**src/rtl/lut_cfg_pkg.sv**
```systemverilog
// rtl/lut_cfg_pkg.sv - shared FSM state type and parameter limits for lut_k_cfg
package lut_cfg_pkg;

    localparam int LUT_K_MAX  = 6;
    localparam int LUT_CH_MAX = 16;

    typedef enum logic [1:0] {
        LUT_UNCFG  = 2'd0,
        LUT_LOAD   = 2'd1,
        LUT_ACTIVE = 2'd2
    } lut_state_e;

    // Bit-counter width for a bitstream of the given length, never below 1.
    function automatic int cnt_width(input int total);
        return (total > 1) ? $clog2(total) : 1;
    endfunction

endpackage

```
**src/rtl/lut_k_cell.sv**
```systemverilog
// rtl/lut_k_cell.sv - one channel's 2**K truth-table bits with write port and read mux
module lut_k_cell
    import lut_cfg_pkg::*;
#(
    parameter int K = 4
) (
    input  logic         i_clk,
    input  logic         i_rst_n,
    input  logic         i_we,
    input  logic [K-1:0] i_widx,
    input  logic         i_wdata,
    input  logic [K-1:0] i_raddr,
    output logic         o_rdata
);

    localparam int DEPTH = 2 ** K;

    logic [DEPTH-1:0] tbl_q, tbl_d;

    // Single-bit write into the addressed table entry.
    always_comb begin
        tbl_d = tbl_q;
        if (i_we) begin
            tbl_d[i_widx] = i_wdata;
        end
    end

    // Table storage; reset clears every entry.
    always_ff @(posedge i_clk or negedge i_rst_n) begin
        if (!i_rst_n) begin
            tbl_q <= '0;
        end else begin
            tbl_q <= tbl_d;
        end
    end

    assign o_rdata = tbl_q[i_raddr];

endmodule

```
**src/rtl/lut_k_cfg.sv**
```systemverilog
// rtl/lut_k_cfg.sv - CHANNELS K-input LUTs loaded serially; LUT_REG_OUT_EN registers o_lut_out
module lut_k_cfg
    import lut_cfg_pkg::*;
#(
    parameter int K        = 4,
    parameter int CHANNELS = 2
) (
    input  logic                  i_clk,
    input  logic                  i_rst_n,
    input  logic                  i_cfg_start,
    input  logic                  i_cfg_valid,
    input  logic                  i_cfg_data,
    output logic                  o_cfg_ready,
    output logic                  o_cfg_busy,
    output logic                  o_cfg_done,
    input  logic [CHANNELS*K-1:0] i_lut_in,
    output logic [CHANNELS-1:0]   o_lut_out
);

    localparam int DEPTH = 2 ** K;
    localparam int TOTAL = CHANNELS * DEPTH;
    localparam int CNT_W = cnt_width(TOTAL);

    if (K < 1 || K > LUT_K_MAX) begin : g_bad_k
        $error("lut_k_cfg: K out of range");
    end
    if (CHANNELS < 1 || CHANNELS > LUT_CH_MAX) begin : g_bad_ch
        $error("lut_k_cfg: CHANNELS out of range");
    end

    lut_state_e       state_q, state_d;
    logic [CNT_W-1:0] cnt_q, cnt_d;
    logic             ready_q, busy_q, done_q;
    logic             accept;
    logic             last_beat;
    logic [CHANNELS-1:0] lut_raw;

    // Start always wins over a beat in the same cycle.
    assign accept    = i_cfg_valid & ready_q & ~i_cfg_start;
    assign last_beat = (cnt_q == CNT_W'(TOTAL - 1));

    // Next state and bit counter.
    always_comb begin
        state_d = state_q;
        cnt_d   = cnt_q;
        if (i_cfg_start) begin
            state_d = LUT_LOAD;
            cnt_d   = '0;
        end else if (accept) begin
            if (last_beat) begin
                state_d = LUT_ACTIVE;
                cnt_d   = '0;
            end else begin
                cnt_d = cnt_q + 1'b1;
            end
        end
    end

    // Configuration FSM with status outputs decoded from the next state.
    always_ff @(posedge i_clk or negedge i_rst_n) begin
        if (!i_rst_n) begin
            state_q <= LUT_UNCFG;
            cnt_q   <= '0;
            ready_q <= 1'b0;
            busy_q  <= 1'b0;
            done_q  <= 1'b0;
        end else begin
            state_q <= state_d;
            cnt_q   <= cnt_d;
            ready_q <= (state_d == LUT_LOAD);
            busy_q  <= (state_d == LUT_LOAD);
            done_q  <= (state_d == LUT_ACTIVE);
        end
    end

    assign o_cfg_ready = ready_q;
    assign o_cfg_busy  = busy_q;
    assign o_cfg_done  = done_q;

    // Beat b goes to channel b / DEPTH, entry b % DEPTH.
    for (genvar c = 0; c < CHANNELS; c++) begin : g_ch
        logic we;
        assign we = accept && ((cnt_q >> K) == CNT_W'(c));

        lut_k_cell #(.K(K)) u_cell (
            .i_clk   (i_clk),
            .i_rst_n (i_rst_n),
            .i_we    (we),
            .i_widx  (cnt_q[K-1:0]),
            .i_wdata (i_cfg_data),
            .i_raddr (i_lut_in[c*K +: K]),
            .o_rdata (lut_raw[c])
        );
    end

`ifdef LUT_REG_OUT_EN
    logic [CHANNELS-1:0] out_q, out_d;

    // Output flop holds 0 whenever the configuration is not live.
    always_comb begin
        out_d = (state_q == LUT_ACTIVE) ? lut_raw : '0;
    end

    // Registered LUT outputs, one cycle behind i_lut_in.
    always_ff @(posedge i_clk or negedge i_rst_n) begin
        if (!i_rst_n) begin
            out_q <= '0;
        end else begin
            out_q <= out_d;
        end
    end

    assign o_lut_out = out_q;
`else
    assign o_lut_out = done_q ? lut_raw : '0;
`endif

endmodule

```
**config.mk**
```make
export PLATFORM = ihp-sg13g2
export DESIGN_NAME = lut_k_cfg
export DESIGN_NICKNAME = d
export VERILOG_FILES = /design/src/rtl/lut_cfg_pkg.sv /design/src/rtl/lut_k_cell.sv /design/src/rtl/lut_k_cfg.sv
export SDC_FILE = /design/constraint.sdc
export NUM_CORES = 1
export LEC_CHECK = 0
export BUFFER_PORTS_ARGS = -buffer_cell sg13g2_buf_4
export CAP_MARGIN = 20
export CORE_UTILIZATION = 50
export DETAILED_ROUTE_END_ITERATION = 16
export PLACE_DENSITY = 0.74
export SETUP_SLACK_MARGIN = 0.3
export SLEW_MARGIN = 20
export SYNTH_ARGS = -nofsm -noshare
export SYNTH_HDL_FRONTEND = slang
export SYNTH_SLANG_ARGS = --single-unit
```
**constraint.sdc**
```tcl
create_clock -name i_clk -period 1.05 [get_ports i_clk]
set_input_delay 0.21 -clock i_clk [delete_from_list [all_inputs] [get_ports i_clk]]
set_output_delay 0.21 -clock i_clk [all_outputs]
set_load 0.01 [all_outputs]
```
# Yosys cells after proc, flatten, opt, wreduce, memory -nomap -nowiden
# Index checks and enable logic that the tools add are counted.
[op_classes] addsub=1 order_cmp=4 eq_ne=3 mux=15 n_bitwise=3 reduce_logical=5
[op_table] cell="bitwise mux 16 bit" count=2
[op_table] cell="< comparator 4 x 5 -> 1 bit (second input constant)" count=3
[op_table] cell="2-to-1 mux 5 bit" count=3
[op_table] cell="binary-select mux 1 bit (select 4 bit)" count=2
[op_table] cell="2-to-1 mux 2 bit" count=4
[op_table] cell="adder 5 x 1 -> 5 bit (second input constant)" count=1
[op_table] cell="equality test 5 bit (second input constant)" count=1
[op_table] cell="zero test 5 bit" count=1
[op_table] cell="demux 1 bit (select 4 bit)" count=1
[op_table] cell=">= comparator 4 x 1 -> 1 bit (second input constant)" count=1
[op_table] cell="logical AND 1 bit" count=3
[op_table] cell="2-to-1 mux 1 bit" count=3
[op_table] cell="bitwise AND 1 bit" count=2
[op_table] cell="equality test 2 x 1 -> 1 bit (second input constant)" count=1
[op_table] cell="equality test 2 bit (second input constant)" count=1
[op_table] cell="nonzero test 2 bit" count=1
[op_table] cell="inverter 1 bit" count=1
[word_totals] ff_bits=41 in_bits=13 out_inout_bits=5 elab_cells=37

# Longest topological paths before layout
# Gate-level depths: netlist (run 1).
[logic_depth] word_depth=5 mapped_depth=6 ltp_nobuf=4

# Cells and area by module
# A second synthesis (run 1) with hierarchy kept.
[hier_totals] cells_unflattened=163 area_unflattened_um2=3757.6
[by_module_without_submodules] module="lut_k_cell" n_inst=2 cells_each=61 area_per_inst_um2=1498.7 seq_area_each_um2=783.8
[by_module_without_submodules] module="lut_k_cfg" n_inst=1 cells_each=41 area_per_inst_um2=760.2 seq_area_each_um2=440.9

# Least setup slack after synthesis (run 1)
# No wires, ideal clock.
[synth_path] kind="input port to output port" startpoint="in i_lut_in[2]" endpoint="out o_lut_out[0]" arrival_time_ps=879 required_time_ps=840 path_slack_ps=-39 cell_stages=5 n_path_buf=1 cell_sequence="buf_2 > mux2_1 > mux4_1 > mux2_1 > and2_1"
[synth_via] elab_chain_cells=3
[synth_lines] item="start, declared" line_no="lut_k_cfg.sv:16" text="input logic [CHANNELS*K-1:0] i_lut_in,"
[synth_lines] item="binary-select mux 1 bit (select 4 bit)" line_no="lut_k_cell.sv:37" text="assign o_rdata = tbl_q[i_raddr];"
[synth_lines] item="2-to-1 mux 1 bit (not written as such)" line_no="lut_k_cell.sv:37"
[synth_lines] item="2-to-1 mux 2 bit" line_no="lut_k_cfg.sv:115" text="assign o_lut_out = done_q ? lut_raw : '0;"
[synth_lines] item="end, declared" line_no="lut_k_cfg.sv:17" text="output logic [CHANNELS-1:0] o_lut_out"
# No other way between the ends. The select of a mux whose other input is x is not followed.

# Worst setup path in the final report (run 1)
[layout_path] startpoint="reg g_ch[1].u_cell.tbl_q[3]" endpoint="out o_lut_out[1]"
[layout_via] elab_chain_cells=3
[layout_lines] item="start, declared" line_no="lut_k_cell.sv:18" text="logic [DEPTH-1:0] tbl_q, tbl_d;"
[layout_lines] item="start signal, assigned" line_no="lut_k_cell.sv:33" text="tbl_q <= tbl_d;"
[layout_lines] item="binary-select mux 1 bit (select 4 bit)" line_no="lut_k_cell.sv:37"
[layout_lines] item="2-to-1 mux 1 bit (not written as such)" line_no="lut_k_cell.sv:37"
[layout_lines] item="2-to-1 mux 2 bit" line_no="lut_k_cfg.sv:115"
# No other way between the ends. The select of a mux whose other input is x is not followed.

==> flow_metrics.env, run 1 <==
export IMPL_final_core_util=0.634
export IMPL_drt_iter0_markers=73
export IMPL_yosysSeqAreaShare=0.508
export IMPL_global_route_overflow_total=0
export IMPL_crit_path_frequent_cell="sg13g2_mux2_1"
export IMPL_delay_contributed_by_the_slowest_stage_of_the_critical_path_ns=0.20
export IMPL_dr_total_vias=1541
export IMPL_report_power_total_mw=3.15
export IMPL_clkTransAtPathRegs_ns=0.04
export IMPL_die_area_sq_mm=0.0154
export IMPL_timing_critical_path_fanout_max=2
export IMPL_floorplan_initialDensity=0.515
export IMPL_wl_mm=6.86
export IMPL_h_tree_depth=3
export IMPL_crit_family="multiplexers"
export IMPL_post_synth_top_area_fraction=0.508
export IMPL_wl_per_cell_um=27.0
export IMPL_fin_crit_sh=1.15
export IMPL_die_width_um=124
export IMPL_dp_hpwl_mm=4.99
export IMPL_worst_slew_margin_rel=0.901
export IMPL_timing_setup_critical_path_class="flip-flop to primary output"
export IMPL_timing_critical_path_arrival_ns=1.00
export IMPL_crit_path_start_kind="flip-flop"
export IMPL_final_instance_count_excl_fill=254
export IMPL_timing_final_max_slew_violations=0
export IMPL_grt_pass1_vias=1699
export IMPL_synth_largest_area_cell="sg13g2_dfrbpq_1"
export IMPL_cts_buffers=9
export IMPL_synth_area_leaders="sg13g2_dfrbpq_1, sg13g2_mux2_1, sg13g2_nor2_1, sg13g2_mux4_1, sg13g2_nand2_1"
export IMPL_gp_congestion=0.504
export IMPL_port_buffer_count=17
export IMPL_worst_slack_ns=-0.162
export IMPL_violations="setup timing"
export IMPL_syn_mean_instance_area_sq_um=21.5
export IMPL_drt_pass1_iterations=4
export IMPL_run_status="complete, but fails checks"
export IMPL_grt_setup_unrepaired="yes"
export IMPL_power_ir_vdd_worst_uv=3740
export IMPL_fin_crit_ns=1.21
export IMPL_worst_r2r_endpoint="g_ch[0].u_cell.tbl_q[8]$_DFFE_PN0P_"
export IMPL_critical_path_reg2reg_startpoint="o_cfg_busy$_DFF_PN0_"
export IMPL_worst_path_stages=5
export IMPL_grt_antenna_before_repair=0
export IMPL_grtUsageTotal=0.0637
export IMPL_drc=0
export IMPL_clock_tree_buffer_depth=2
export IMPL_setup_violations=19
export IMPL_clk_latency_ns=0.22
export IMPL_worst_r2r_path_depth=7
export IMPL_fmax_mhz=825
export IMPL_synthesis_nets=197
export IMPL_synthesis_yosys_warnings=1
export IMPL_cap_viol_max_count=0
export IMPL_clock_sinks=41
export IMPL_syn2layout_area_growth_pct=22.9
export IMPL_crit_path_end="o_lut_out[1]"
export IMPL_insertedDiodeCount=0
export IMPL_drt_antenna_violating_nets=0
export IMPL_fin_worst_hold_slack_ns=0.203
export IMPL_static_leakage_power_nw=209
export IMPL_postSynthRegisterBits=41
export IMPL_critPathBufInv=1
export IMPL_io_pin_count=18
export IMPL_core_area_sq_mm=0.00768
export IMPL_worst_clock_skew_ns=0.00336
export IMPL_powerDensity_mw_per_mm2=647
export IMPL_post_synth_inst_count=184
export IMPL_placed_cells_incl_taps=219
export IMPL_timing_critical_path_slowest_stage_cell="sg13g2_dfrbpq_1"
export IMPL_synth_cell_type_count=27
export IMPL_r2r_slack_ns=-0.07
export IMPL_die_height_um=124
export IMPL_number_of_max_fanout_violations_in_the_final_report=0
export IMPL_crit_path_cell_trace="mux2_1 > mux4_1 > mux2_1 > and2_1 > buf_4"
export IMPL_post_drt_via_cell_ratio=6.07
export IMPL_grt_max_degree=9
export IMPL_tritoncts="done"
export IMPL_hold_buf_count_cts=0
export IMPL_floorplan_rows=23
export IMPL_design_final_nets=262
export IMPL_timing_hold_violations_final=0
export IMPL_crit_path_end_kind="primary output"
export IMPL_number_of_well_tap_cells_placed=0
export IMPL_timing_setup_tns_ns=-0.824
export IMPL_crit_start="g_ch[1].u_cell.tbl_q[3]$_DFFE_PN0P_"
export IMPL_worst_min_delay_path_class="input port to async pin"
export IMPL_grt_pass1_wl_mm=10.9
export IMPL_layout_drive_gt1_share=0.374
export IMPL_max_slew_worst_pin_slew_ns=0.249
export IMPL_synthesis_area_sq_mm=0.00396
export IMPL_clock_root_buffer="sg13g2_buf_4"
export IMPL_critPathRequiredTime_ns=0.84
## layout make-up
cell class                      instances  area, sq um
Sequential cell                        41         2040
Clock inverter                          7         38.1
Multi-Input combinational cell        128         1900
Clock buffer                            9          131
Inverter                                4         21.8
Timing Repair Buffer                   65          737
Fill cell                             368         2810
## state kept, by name (all words and copies together) (netlist names)
| name | flops |
|---|---|
| cnt_q | 5 |
| g_ch.u_cell.tbl_q | 32 |
| o_cfg_busy | 1 |
| o_cfg_done | 1 |
| state_q | 2 |
## kinds of logic (layout without fill, tap and decap cells)
group / count (synthesis) / count (layout) / share of synthesized area
buffers and inverters: 15 / 85 / 0.0408
xor gates and xnor gates: 4 / 4 / 0.0147
muxes: 54 / 54 / 0.268
and+or+nand+nor: 66 / 66 / 0.159
AOI/OAI and AO/OA: 4 / 4 / 0.0101
DFF: 41 / 41 / 0.508
## synth_stat cells (all sizes together)
master	n
mux4	4
buf	10
nand3b	1
xor2	1
xnor2	3
or4	3
nand3	1
nand2	18
nor3	10
nor4	2
nor2	22
o21ai	1
mux2	50
nand2b	2
dlygate4sd2	1
a21oi	2
a21o	1
and2	3
inv	4
or3	1
dfrbpq	41
or2	1
nand4	2
## metrics by stage
stage,setup slack [ns],instance area (sq um)
finish,-0.162,4860
global route,-0.239,4860
CTS,-0.178,4740
detailed placement,-0.124,4290
global placement,-0.0916,4290
floorplan,-0.0170,4050
## where the power goes
part | internal (mW) | switching [mW]
registers | 2.18 | 0.0337
logic | 0.140 | 0.108
clock network | 0.334 | 0.350
## metal layers
| layer | wire length, um | track usage |
|---|---|---|
| Metal3 | 2850 | 0.0963 |
| Metal2 | 3840 | 0.168 |
| Metal5 | 0 | 0 |
| Metal4 | 176 | 0 |
## placed cells by master, fill, tap and decap left out, drive strengths merged
cell type,instances
nor2,22
inv,11
mux2,50
a21o,1
buf,74
xnor2,3
xor2,1
nand2,18
or3,1
o21ai,1
or2,1
a21oi,2
and2,3
nand2b,2
nand3,1
dfrbpq,41
nand3b,1
nor3,10
nand4,2
mux4,4
nor4,2
or4,3
## worst min path at each step
stage | start | to | slack (ns) | cells past startpoint
floorplan | state_q[1]$_DFF_PN0_ | state_q[1]$_DFF_PN0_ | 0.29 | 2
global placement | state_q[1]$_DFF_PN0_ | state_q[1]$_DFF_PN0_ | 0.30 | 2
detailed placement | g_ch[1].u_cell.tbl_q[0]$_DFFE_PN0P_ | g_ch[1].u_cell.tbl_q[0]$_DFFE_PN0P_ | 0.31 | 1
CTS | i_rst_n | g_ch[0].u_cell.tbl_q[12]$_DFFE_PN0P_ | 0.20 | 1
global route | i_rst_n | o_cfg_done$_DFF_PN0_ | 0.18 | 1
finish | i_rst_n | o_cfg_done$_DFF_PN0_ | 0.20 | 1
## what timing repair did
action                                  in CTS  in global routing
pin swaps                                   18                 15
setup buffers                               11                  8
resized for setup                           43                 16
endpoints found under the setup margin      45                 45
No activity file was read; power rests on OpenSTA's default activity.
==> run 2: changes to the inputs <==
--- a/config.mk
+++ b/config.mk
@@ -5,6 +5,7 @@
 export SDC_FILE = /design/constraint.sdc
 export NUM_CORES = 1
 export LEC_CHECK = 0
+export ABC_AREA = 1
 export BUFFER_PORTS_ARGS = -buffer_cell sg13g2_buf_4
 export CAP_MARGIN = 20
 export CORE_UTILIZATION = 50
==> flow_metrics.env, run 2 <==
export IMPL_fmax_mhz=891
export IMPL_drt_antenna_violating_nets=0
export IMPL_reg_largest_list="g_ch.u_cell.tbl_q (32), cnt_q (5), state_q (2)"
export IMPL_worst_clock_skew_ns=0.00790
export IMPL_yosysMostFrequentCell="sg13g2_nand2_1"
export IMPL_post_synth_inst_count=294
export IMPL_port_buffer_count=17
export IMPL_tritoncts="done"
export IMPL_max_slew_worst_pin_slew_ns=0.219
export IMPL_grt_antenna_before_repair=0
export IMPL_yosysSeqAreaShare=0.495
export IMPL_post_drt_via_cell_ratio=5.49
export IMPL_largest_reg_flops=32
export IMPL_static_leakage_power_nw=182
export IMPL_dp_hpwl_mm=5.44
export IMPL_worst_min_delay_path_class="input port to flip-flop"
export IMPL_clk_latency_ns=0.23
export IMPL_setup_violations=2
export IMPL_clock_sinks=41
export IMPL_worst_slew_margin_rel=0.913
export IMPL_timing_final_max_slew_violations=0
export IMPL_combined_flip_flop_and_latch_cell_area_sq_mm=0.00204
export IMPL_floorplan_initialDensity=0.520
export IMPL_synthesis_nets=307
export IMPL_crit_path_frequent_cell="sg13g2_nand3_1"
export IMPL_insertedDiodeCount=0
export IMPL_synthesis_yosys_warnings=1
export IMPL_routed_wl_metal3_mm=3.15
export IMPL_grt_pass1_wl_mm=12.9
export IMPL_fin_crit_ns=1.12
export IMPL_drt_iter0_markers=139
export IMPL_placed_cells_incl_taps=327
export IMPL_io_pin_count=18
export IMPL_floorplan_rows=23
export IMPL_crit_path_end_kind="primary output"
export IMPL_worst_slack_ns=-0.0725
export IMPL_clkTransAtPathRegs_ns=0.04
export IMPL_wl_mm=8.39
export IMPL_dr_total_vias=2154
export IMPL_crit_path_start_kind="flip-flop"
export IMPL_clock_tree_buffer_depth=2
export IMPL_postSynthRegisterBits=41
export IMPL_critPathBufInv=1
export IMPL_post_synth_top_area_fraction=0.495
export IMPL_gp_congestion=0.476
export IMPL_footprint_of_the_multi_input_gates_sq_mm=0.00197
export IMPL_timing_hold_violations_final=0
export IMPL_synth_largest_area_cell="sg13g2_dfrbpq_1"
export IMPL_final_core_util=0.722
export IMPL_number_of_max_fanout_violations_in_the_final_report=0
export IMPL_grt_setup_unrepaired="yes"
export IMPL_run_status="complete, but fails checks"
export IMPL_timing_critical_path_slowest_stage_cell="sg13g2_dfrbpq_2"
export IMPL_die_area_sq_mm=0.0156
export IMPL_dominantRegCellSynth="sg13g2_dfrbpq_1"
export IMPL_powerDensity_mw_per_mm2=636
export IMPL_grt_pass1_vias=2191
export IMPL_crit_path_cell_trace="nand2b_1 > nand3_1 > nand3_1 > nand3_1 > a21oi_2 > buf_8"
export IMPL_grt_max_degree=9
export IMPL_drt_pass1_iterations=4
export IMPL_cell_area_reported_after_detailed_placement_sq_mm=0.00447
export IMPL_regMostFlops="g_ch.u_cell.tbl_q"
export IMPL_power_ir_vdd_worst_uv=11000
export IMPL_global_route_overflow_total=0
export IMPL_fin_worst_hold_slack_ns=0.147
export IMPL_layout_drive_gt1_share=0.418
export IMPL_synthesis_area_sq_mm=0.00406
export IMPL_number_of_well_tap_cells_placed=0
export IMPL_mostFrequentLayoutCell="sg13g2_buf_1"
export IMPL_final_design_area_no_fill_sq_mm=0.00563
export IMPL_metal2_length_mm=4.59
export IMPL_h_tree_depth=3
export IMPL_cap_viol_max_count=0
export IMPL_die_width_um=125
export IMPL_metal4_routed_wl_um=645
export IMPL_design_final_nets=400
export IMPL_wl_per_cell_um=21.4
export IMPL_delay_contributed_by_the_slowest_stage_of_the_critical_path_ns=0.19
export IMPL_timing_setup_critical_path_class="flip-flop to primary output"
export IMPL_crit_family="simple AND/OR/NAND/NOR gates"
export IMPL_cts_buffers=9
export IMPL_core_area_sq_mm=0.00780
export IMPL_final_instance_count_excl_fill=392
export IMPL_violations="setup timing"
export IMPL_clock_root_buffer="sg13g2_buf_4"
export IMPL_netlist_top_cells_count="sg13g2_nand2_1, sg13g2_dfrbpq_1, sg13g2_inv_1"
export IMPL_timing_critical_path_arrival_ns=0.91
export IMPL_fin_crit_sh=1.07
export IMPL_grtUsageTotal=0.0732
export IMPL_synth_area_leaders="sg13g2_dfrbpq_1, sg13g2_nand2_1, sg13g2_o21ai_1, sg13g2_inv_1, sg13g2_nand3_1"
export IMPL_syn2layout_area_growth_pct=38.8
export IMPL_most_common_layout_cells="sg13g2_buf_1, sg13g2_nand2_1, sg13g2_nand2_2"
export IMPL_syn_mean_instance_area_sq_um=13.8
export IMPL_die_height_um=125
export IMPL_drc=0
export IMPL_timing_critical_path_fanout_max=2
export IMPL_synth_cell_type_count=20
export IMPL_n_fill_cell=352
export IMPL_critPathRequiredTime_ns=0.84
==> run 2: cell count changes in the layout (fill, tap and decap cells not counted), moves of 11 or more <==
| cell | before | now |
|---|---|---|
| sg13g2_nand2b_1 | 2 | 13 |
| sg13g2_nand2_1 | 10 | 48 |
| sg13g2_nand2_2 | 8 | 48 |
| sg13g2_o21ai_1 | 1 | 35 |
| sg13g2_buf_1 | 34 | 51 |
| sg13g2_inv_1 | 11 | 28 |
| sg13g2_nand3_1 | 1 | 20 |
| sg13g2_inv_2 | 0 | 15 |
| sg13g2_mux2_1 | 50 | 0 |
==> run 2: power breakdown <==
part | total (mW) | switching (mW) | internal, mW
registers | 2.33 | 0.0569 | 2.27
logic | 0.553 | 0.320 | 0.233
clock network | 0.700 | 0.365 | 0.335
==> run 2: worst register-to-register path, stage delays in order, from the launching register on <==
cell and delay, ns:
sg13g2_dfrbpq_2 0.21, sg13g2_nand2_2 0.08, sg13g2_nor2_2 0.08, sg13g2_nand2_2 0.10
sg13g2_buf_2 0.11, sg13g2_nor2_2 0.08, sg13g2_buf_1 0.09, sg13g2_nand2_1 0.04
sg13g2_o21ai_1 0.04
==> run 2: logic make-up (layout without fill, tap and decap cells) <==
kind of cell / after synthesis / count (layout) / share of synthesized area
DFF: 41 / 41 / 0.495
buffers and inverters: 48 / 146 / 0.0809
and+or+nand+nor: 158 / 158 / 0.317
AOI/OAI and AO/OA: 47 / 47 / 0.107
==> run 2: worst paths after layout <==
check / start / endpoint / slack [ns] / depth (start not counted)
max: g_ch[0].u_cell.tbl_q[6]$_DFFE_PN0P_ / o_lut_out[0] / -0.07 / 6
min: i_cfg_start / state_q[1]$_DFF_PN0_ / 0.15 / 2
max reg2reg: o_cfg_busy$_DFF_PN0_ / g_ch[1].u_cell.tbl_q[15]$_DFFE_PN0P_ / 0.10 / 8
min reg2reg: g_ch[0].u_cell.tbl_q[6]$_DFFE_PN0P_ / g_ch[0].u_cell.tbl_q[6]$_DFFE_PN0P_ / 0.29 / 2
max in group asynchronous: i_rst_n / g_ch[1].u_cell.tbl_q[12]$_DFFE_PN0P_ / 0.52 / 3
min in group asynchronous: i_rst_n / cnt_q[3]$_DFFE_PN0P_ / 0.19 / 1
==> run 2: cell type report <==
type	count	area share
multi-input combinational	205	0.349
clock buffer	9	0.0232
timing repair buffer	90	0.209
sequential	41	0.362
clock inverter	7	0.00676
inverter	40	0.0499
==> run 2: stage by stage <==
step	setup slack [ns]	power, mW	setup TNS (ns)
after CTS	-0.0661	3.54	-0.131
after detailed placement	0.00408	2.71	0
after global routing	-0.178	3.73	-0.319
after global placement	0.0159	2.70	0
final	-0.0725	3.58	-0.124
after floorplan	0.215	2.58	0
==> run 2: layer usage <==
layer,vias to the layer above,track usage,part of all wire
Metal5,-,0,0
Metal4,0,0.00365,0.077
Metal3,87,0.105,0.38
Metal2,919,0.197,0.55
Metal1,1148,-,-
==> run 2: what timing repair did <==
item / CTS / global route
endpoints found under the hold margin: 0 / 0
gates resized for setup: 92 / 33
pin swaps: 35 / 25
setup buffers: 37 / 12
hold buffers: 0 / 0
setup endpoints to repair: 42 / 46
==> run 3: changes to the inputs <==
--- a/config.mk
+++ b/config.mk
@@ -6,11 +6,12 @@
 export NUM_CORES = 1
 export LEC_CHECK = 0
 export ABC_AREA = 1
-export BUFFER_PORTS_ARGS = -buffer_cell sg13g2_buf_4
 export CAP_MARGIN = 20
 export CORE_UTILIZATION = 50
 export DETAILED_ROUTE_END_ITERATION = 16
-export PLACE_DENSITY = 0.74
+export DONT_BUFFER_PORTS = 1
+export GPL_TIMING_DRIVEN = 0
+export PLACE_DENSITY = 0.68
 export SETUP_SLACK_MARGIN = 0.3
 export SLEW_MARGIN = 20
 export SYNTH_ARGS = -nofsm -noshare
==> constraint.sdc (replaced) <==
create_clock -name i_clk -period 1.4 [get_ports i_clk]
set_input_delay 0.28 -clock i_clk [delete_from_list [all_inputs] [get_ports i_clk]]
set_output_delay 0.28 -clock i_clk [all_outputs]
set_load 0.01 [all_outputs]
==> flow_metrics.env, run 3 (synthesized netlist as in run 2, its figures left out) <==
export IMPL_worst_min_delay_path_class="input port to flip-flop"
export IMPL_timing_setup_critical_path_class="flip-flop to flip-flop"
export IMPL_cap_viol_max_count=0
export IMPL_run_status="complete, no violations"
export IMPL_clkTransAtPathRegs_ns=0.05
export IMPL_wl_per_cell_um=21.5
export IMPL_powerDensity_mw_per_mm2=553
export IMPL_power_share_clock=0.209
export IMPL_final_core_util=0.582
export IMPL_global_route_usage_metal3=0.103
export IMPL_design_final_nets=343
export IMPL_fmax_mhz=870
export IMPL_placement_setup_worst_slack_ns=0.0384
export IMPL_layout_drive_gt1_share=0.164
export IMPL_fin_crit_ns=1.15
export IMPL_net_switching_power_mw=0.465
export IMPL_reg_largest_list="g_ch.u_cell.tbl_q (32), cnt_q (5), state_q (2)"
export IMPL_r2r_slack_ns=0.25
export IMPL_crit_path_frequent_cell="sg13g2_buf_1"
export IMPL_dp_hpwl_mm=5.12
export IMPL_crit_path_start_kind="flip-flop"
export IMPL_worst_clock_skew_ns=0.00675
export IMPL_combinationalPowerShare=0.099
export IMPL_power_ir_vdd_worst_uv=6240
export IMPL_flop_pwr_share=0.692
export IMPL_grt_max_degree=42
export IMPL_tritoncts="done"
export IMPL_grt_setup_unrepaired="yes"
export IMPL_power_switching_fraction=0.185
export IMPL_number_of_well_tap_cells_placed=0
export IMPL_crit_path_end_kind="flip-flop"
export IMPL_timing_setup_tns_ns=0
export IMPL_min_to="state_q[1]$_DFF_PN0_"
export IMPL_crit_path_cell_trace="buf_1 > buf_1 > buf_1 > buf_1 > buf_1 > buf_1 > buf_1 > buf_1 > buf_1 > buf_1 > buf_1 > nand2_1 > o21ai_1"
export IMPL_floorplan_initialDensity=0.520
export IMPL_h_tree_depth=3
export IMPL_grt_antenna_before_repair=0
export IMPL_report_power_total_mw=2.51
export IMPL_worst_slack_ns=0.251
export IMPL_syn2layout_area_growth_pct=11.9
export IMPL_number_of_max_fanout_violations_in_the_final_report=0
export IMPL_most_common_layout_cells="sg13g2_nand2_1, sg13g2_inv_1, sg13g2_o21ai_1"
export IMPL_timing_critical_path_fanout_max=2
export IMPL_clock_root_buffer="sg13g2_buf_4"
export IMPL_gp_congestion=0.492
export IMPL_worst_slew_margin_rel=0.909
export IMPL_cts_buffers=9
export IMPL_insertedDiodeCount=0
export IMPL_core_area_sq_mm=0.00780
export IMPL_die_area_sq_mm=0.0156
export IMPL_mostFrequentLayoutCell="sg13g2_nand2_1"
export IMPL_worst_r2r_path_depth=13
export IMPL_die_height_um=125
export IMPL_die_width_um=125
export IMPL_gr_max_usage_layer="Metal2"
export IMPL_origin_of_the_worst_min_delay_path="i_cfg_start"
export IMPL_grtUsageTotal=0.0644
export IMPL_grt_pass1_vias=1853
export IMPL_drc=0
export IMPL_clk_latency_ns=0.23
export IMPL_critPathBufInv=11
export IMPL_critPathRequiredTime_ns=1.50
export IMPL_fin_crit_sh=0.821
export IMPL_drt_iter0_markers=90
export IMPL_timing_critical_path_slowest_stage_cell="sg13g2_dfrbpq_2"
export IMPL_global_route_usage_metal4=0
export IMPL_setup_violations=0
export IMPL_port_buffer_count=0
export IMPL_post_drt_via_cell_ratio=5.73
export IMPL_clock_sinks=41
export IMPL_static_leakage_power_nw=219
export IMPL_delay_contributed_by_the_slowest_stage_of_the_critical_path_ns=0.19
export IMPL_timing_critical_path_arrival_ns=1.25
export IMPL_crit_family="buffers and inverters"
export IMPL_regMostFlops="g_ch.u_cell.tbl_q"
export IMPL_floorplan_rows=23
export IMPL_global_route_overflow_total=0
export IMPL_critical_path_reg2reg_startpoint="g_ch[1].u_cell.tbl_q[5]$_DFFE_PN0P_"
export IMPL_largest_reg_flops=32
export IMPL_drt_pass1_iterations=4
export IMPL_dr_total_vias=1920
export IMPL_wl_mm=7.19
export IMPL_clock_tree_buffer_depth=2
export IMPL_hold_buf_count_cts=0
export IMPL_worst_r2r_endpoint="g_ch[1].u_cell.tbl_q[5]$_DFFE_PN0P_"
export IMPL_fin_worst_hold_slack_ns=0.103
export IMPL_worst_hold_path_num_cells=1
export IMPL_timing_final_max_slew_violations=0
export IMPL_timing_hold_violations_final=0
export IMPL_io_pin_count=18
export IMPL_cellInternalPower_mw=2.05
export IMPL_globalRoutemetal2Util=0.162
export IMPL_grt_pass1_wl_mm=11.0
export IMPL_drt_antenna_violating_nets=0
export IMPL_max_slew_worst_pin_slew_ns=0.227
==> run 3: cell count changes in the layout (fill, tap and decap cells not counted), moves of 5 or more <==
cell	before	now
sg13g2_nand2_1	48	78
sg13g2_nand2_2	48	18
sg13g2_buf_1	51	25
sg13g2_nor2_1	1	21
sg13g2_nor2_2	22	2
sg13g2_inv_1	28	42
sg13g2_inv_2	15	2
sg13g2_buf_4	22	11
sg13g2_buf_8	14	3
sg13g2_dfrbpq_1	24	34
sg13g2_dfrbpq_2	17	7
sg13g2_buf_2	7	2
==> run 3: layout make-up <==
class,count,area [sq um]
repair buffers,25,240
multi-input cells,205,1760
flip-flops and latches,41,2020
clock inverters,7,38.1
inverters,40,245
plain buffers,8,105
clock buffers,9,131
fillers,450,3260
==> run 3: worst max path at each step <==
stage	from	to	slack [ns]	cells past startpoint
6_report	g_ch[1].u_cell.tbl_q[5]$_DFFE_PN0P_	g_ch[1].u_cell.tbl_q[5]$_DFFE_PN0P_	0.25	13
5_1_grt	g_ch[1].u_cell.tbl_q[5]$_DFFE_PN0P_	g_ch[1].u_cell.tbl_q[5]$_DFFE_PN0P_	0.17	13
4_1_cts	i_lut_in[6]	o_lut_out[1]	0.21	8
3_5_place_dp	i_lut_in[6]	o_lut_out[1]	0.04	8
3_3_place_gp	i_lut_in[6]	o_lut_out[1]	0.22	7
2_1_floorplan	i_lut_in[2]	o_lut_out[0]	0.33	7
==> run 3: power by group through the flow <==
stage / combinational, mW / clock (mW) / sequential (mW)
after floorplan: 0.177 / 0 / 1.75
after detailed placement: 0.227 / 0 / 1.76
final: 0.250 / 0.524 / 1.74
after global placement: 0.219 / 0 / 1.75
after CTS: 0.240 / 0.540 / 1.74
after global routing: 0.281 / 0.591 / 1.74
==> run 3: metal layers <==
metal   up-vias  part of all wire  wire length [um]
Metal1     1038                 -                 -
Metal2      842              0.54              3870
Metal3       40              0.43              3080
Metal4        0             0.033               234
Metal5        -                 0                 0
==> run 3: timing repair <==
action / in CTS / in global routing
setup buffers: 3 / 15
setup endpoints to repair: 16 / 22
resized for setup: 18 / 14
pin swaps: 6 / 11
gates cloned: 0 / 0
==> run 3: stage by stage <==
stage,instances,cell area (sq um)
after CTS,320,4390
final,335,4540
after detailed placement,301,4110
after global routing,335,4540
after global placement,294,4060
after floorplan,294,4060
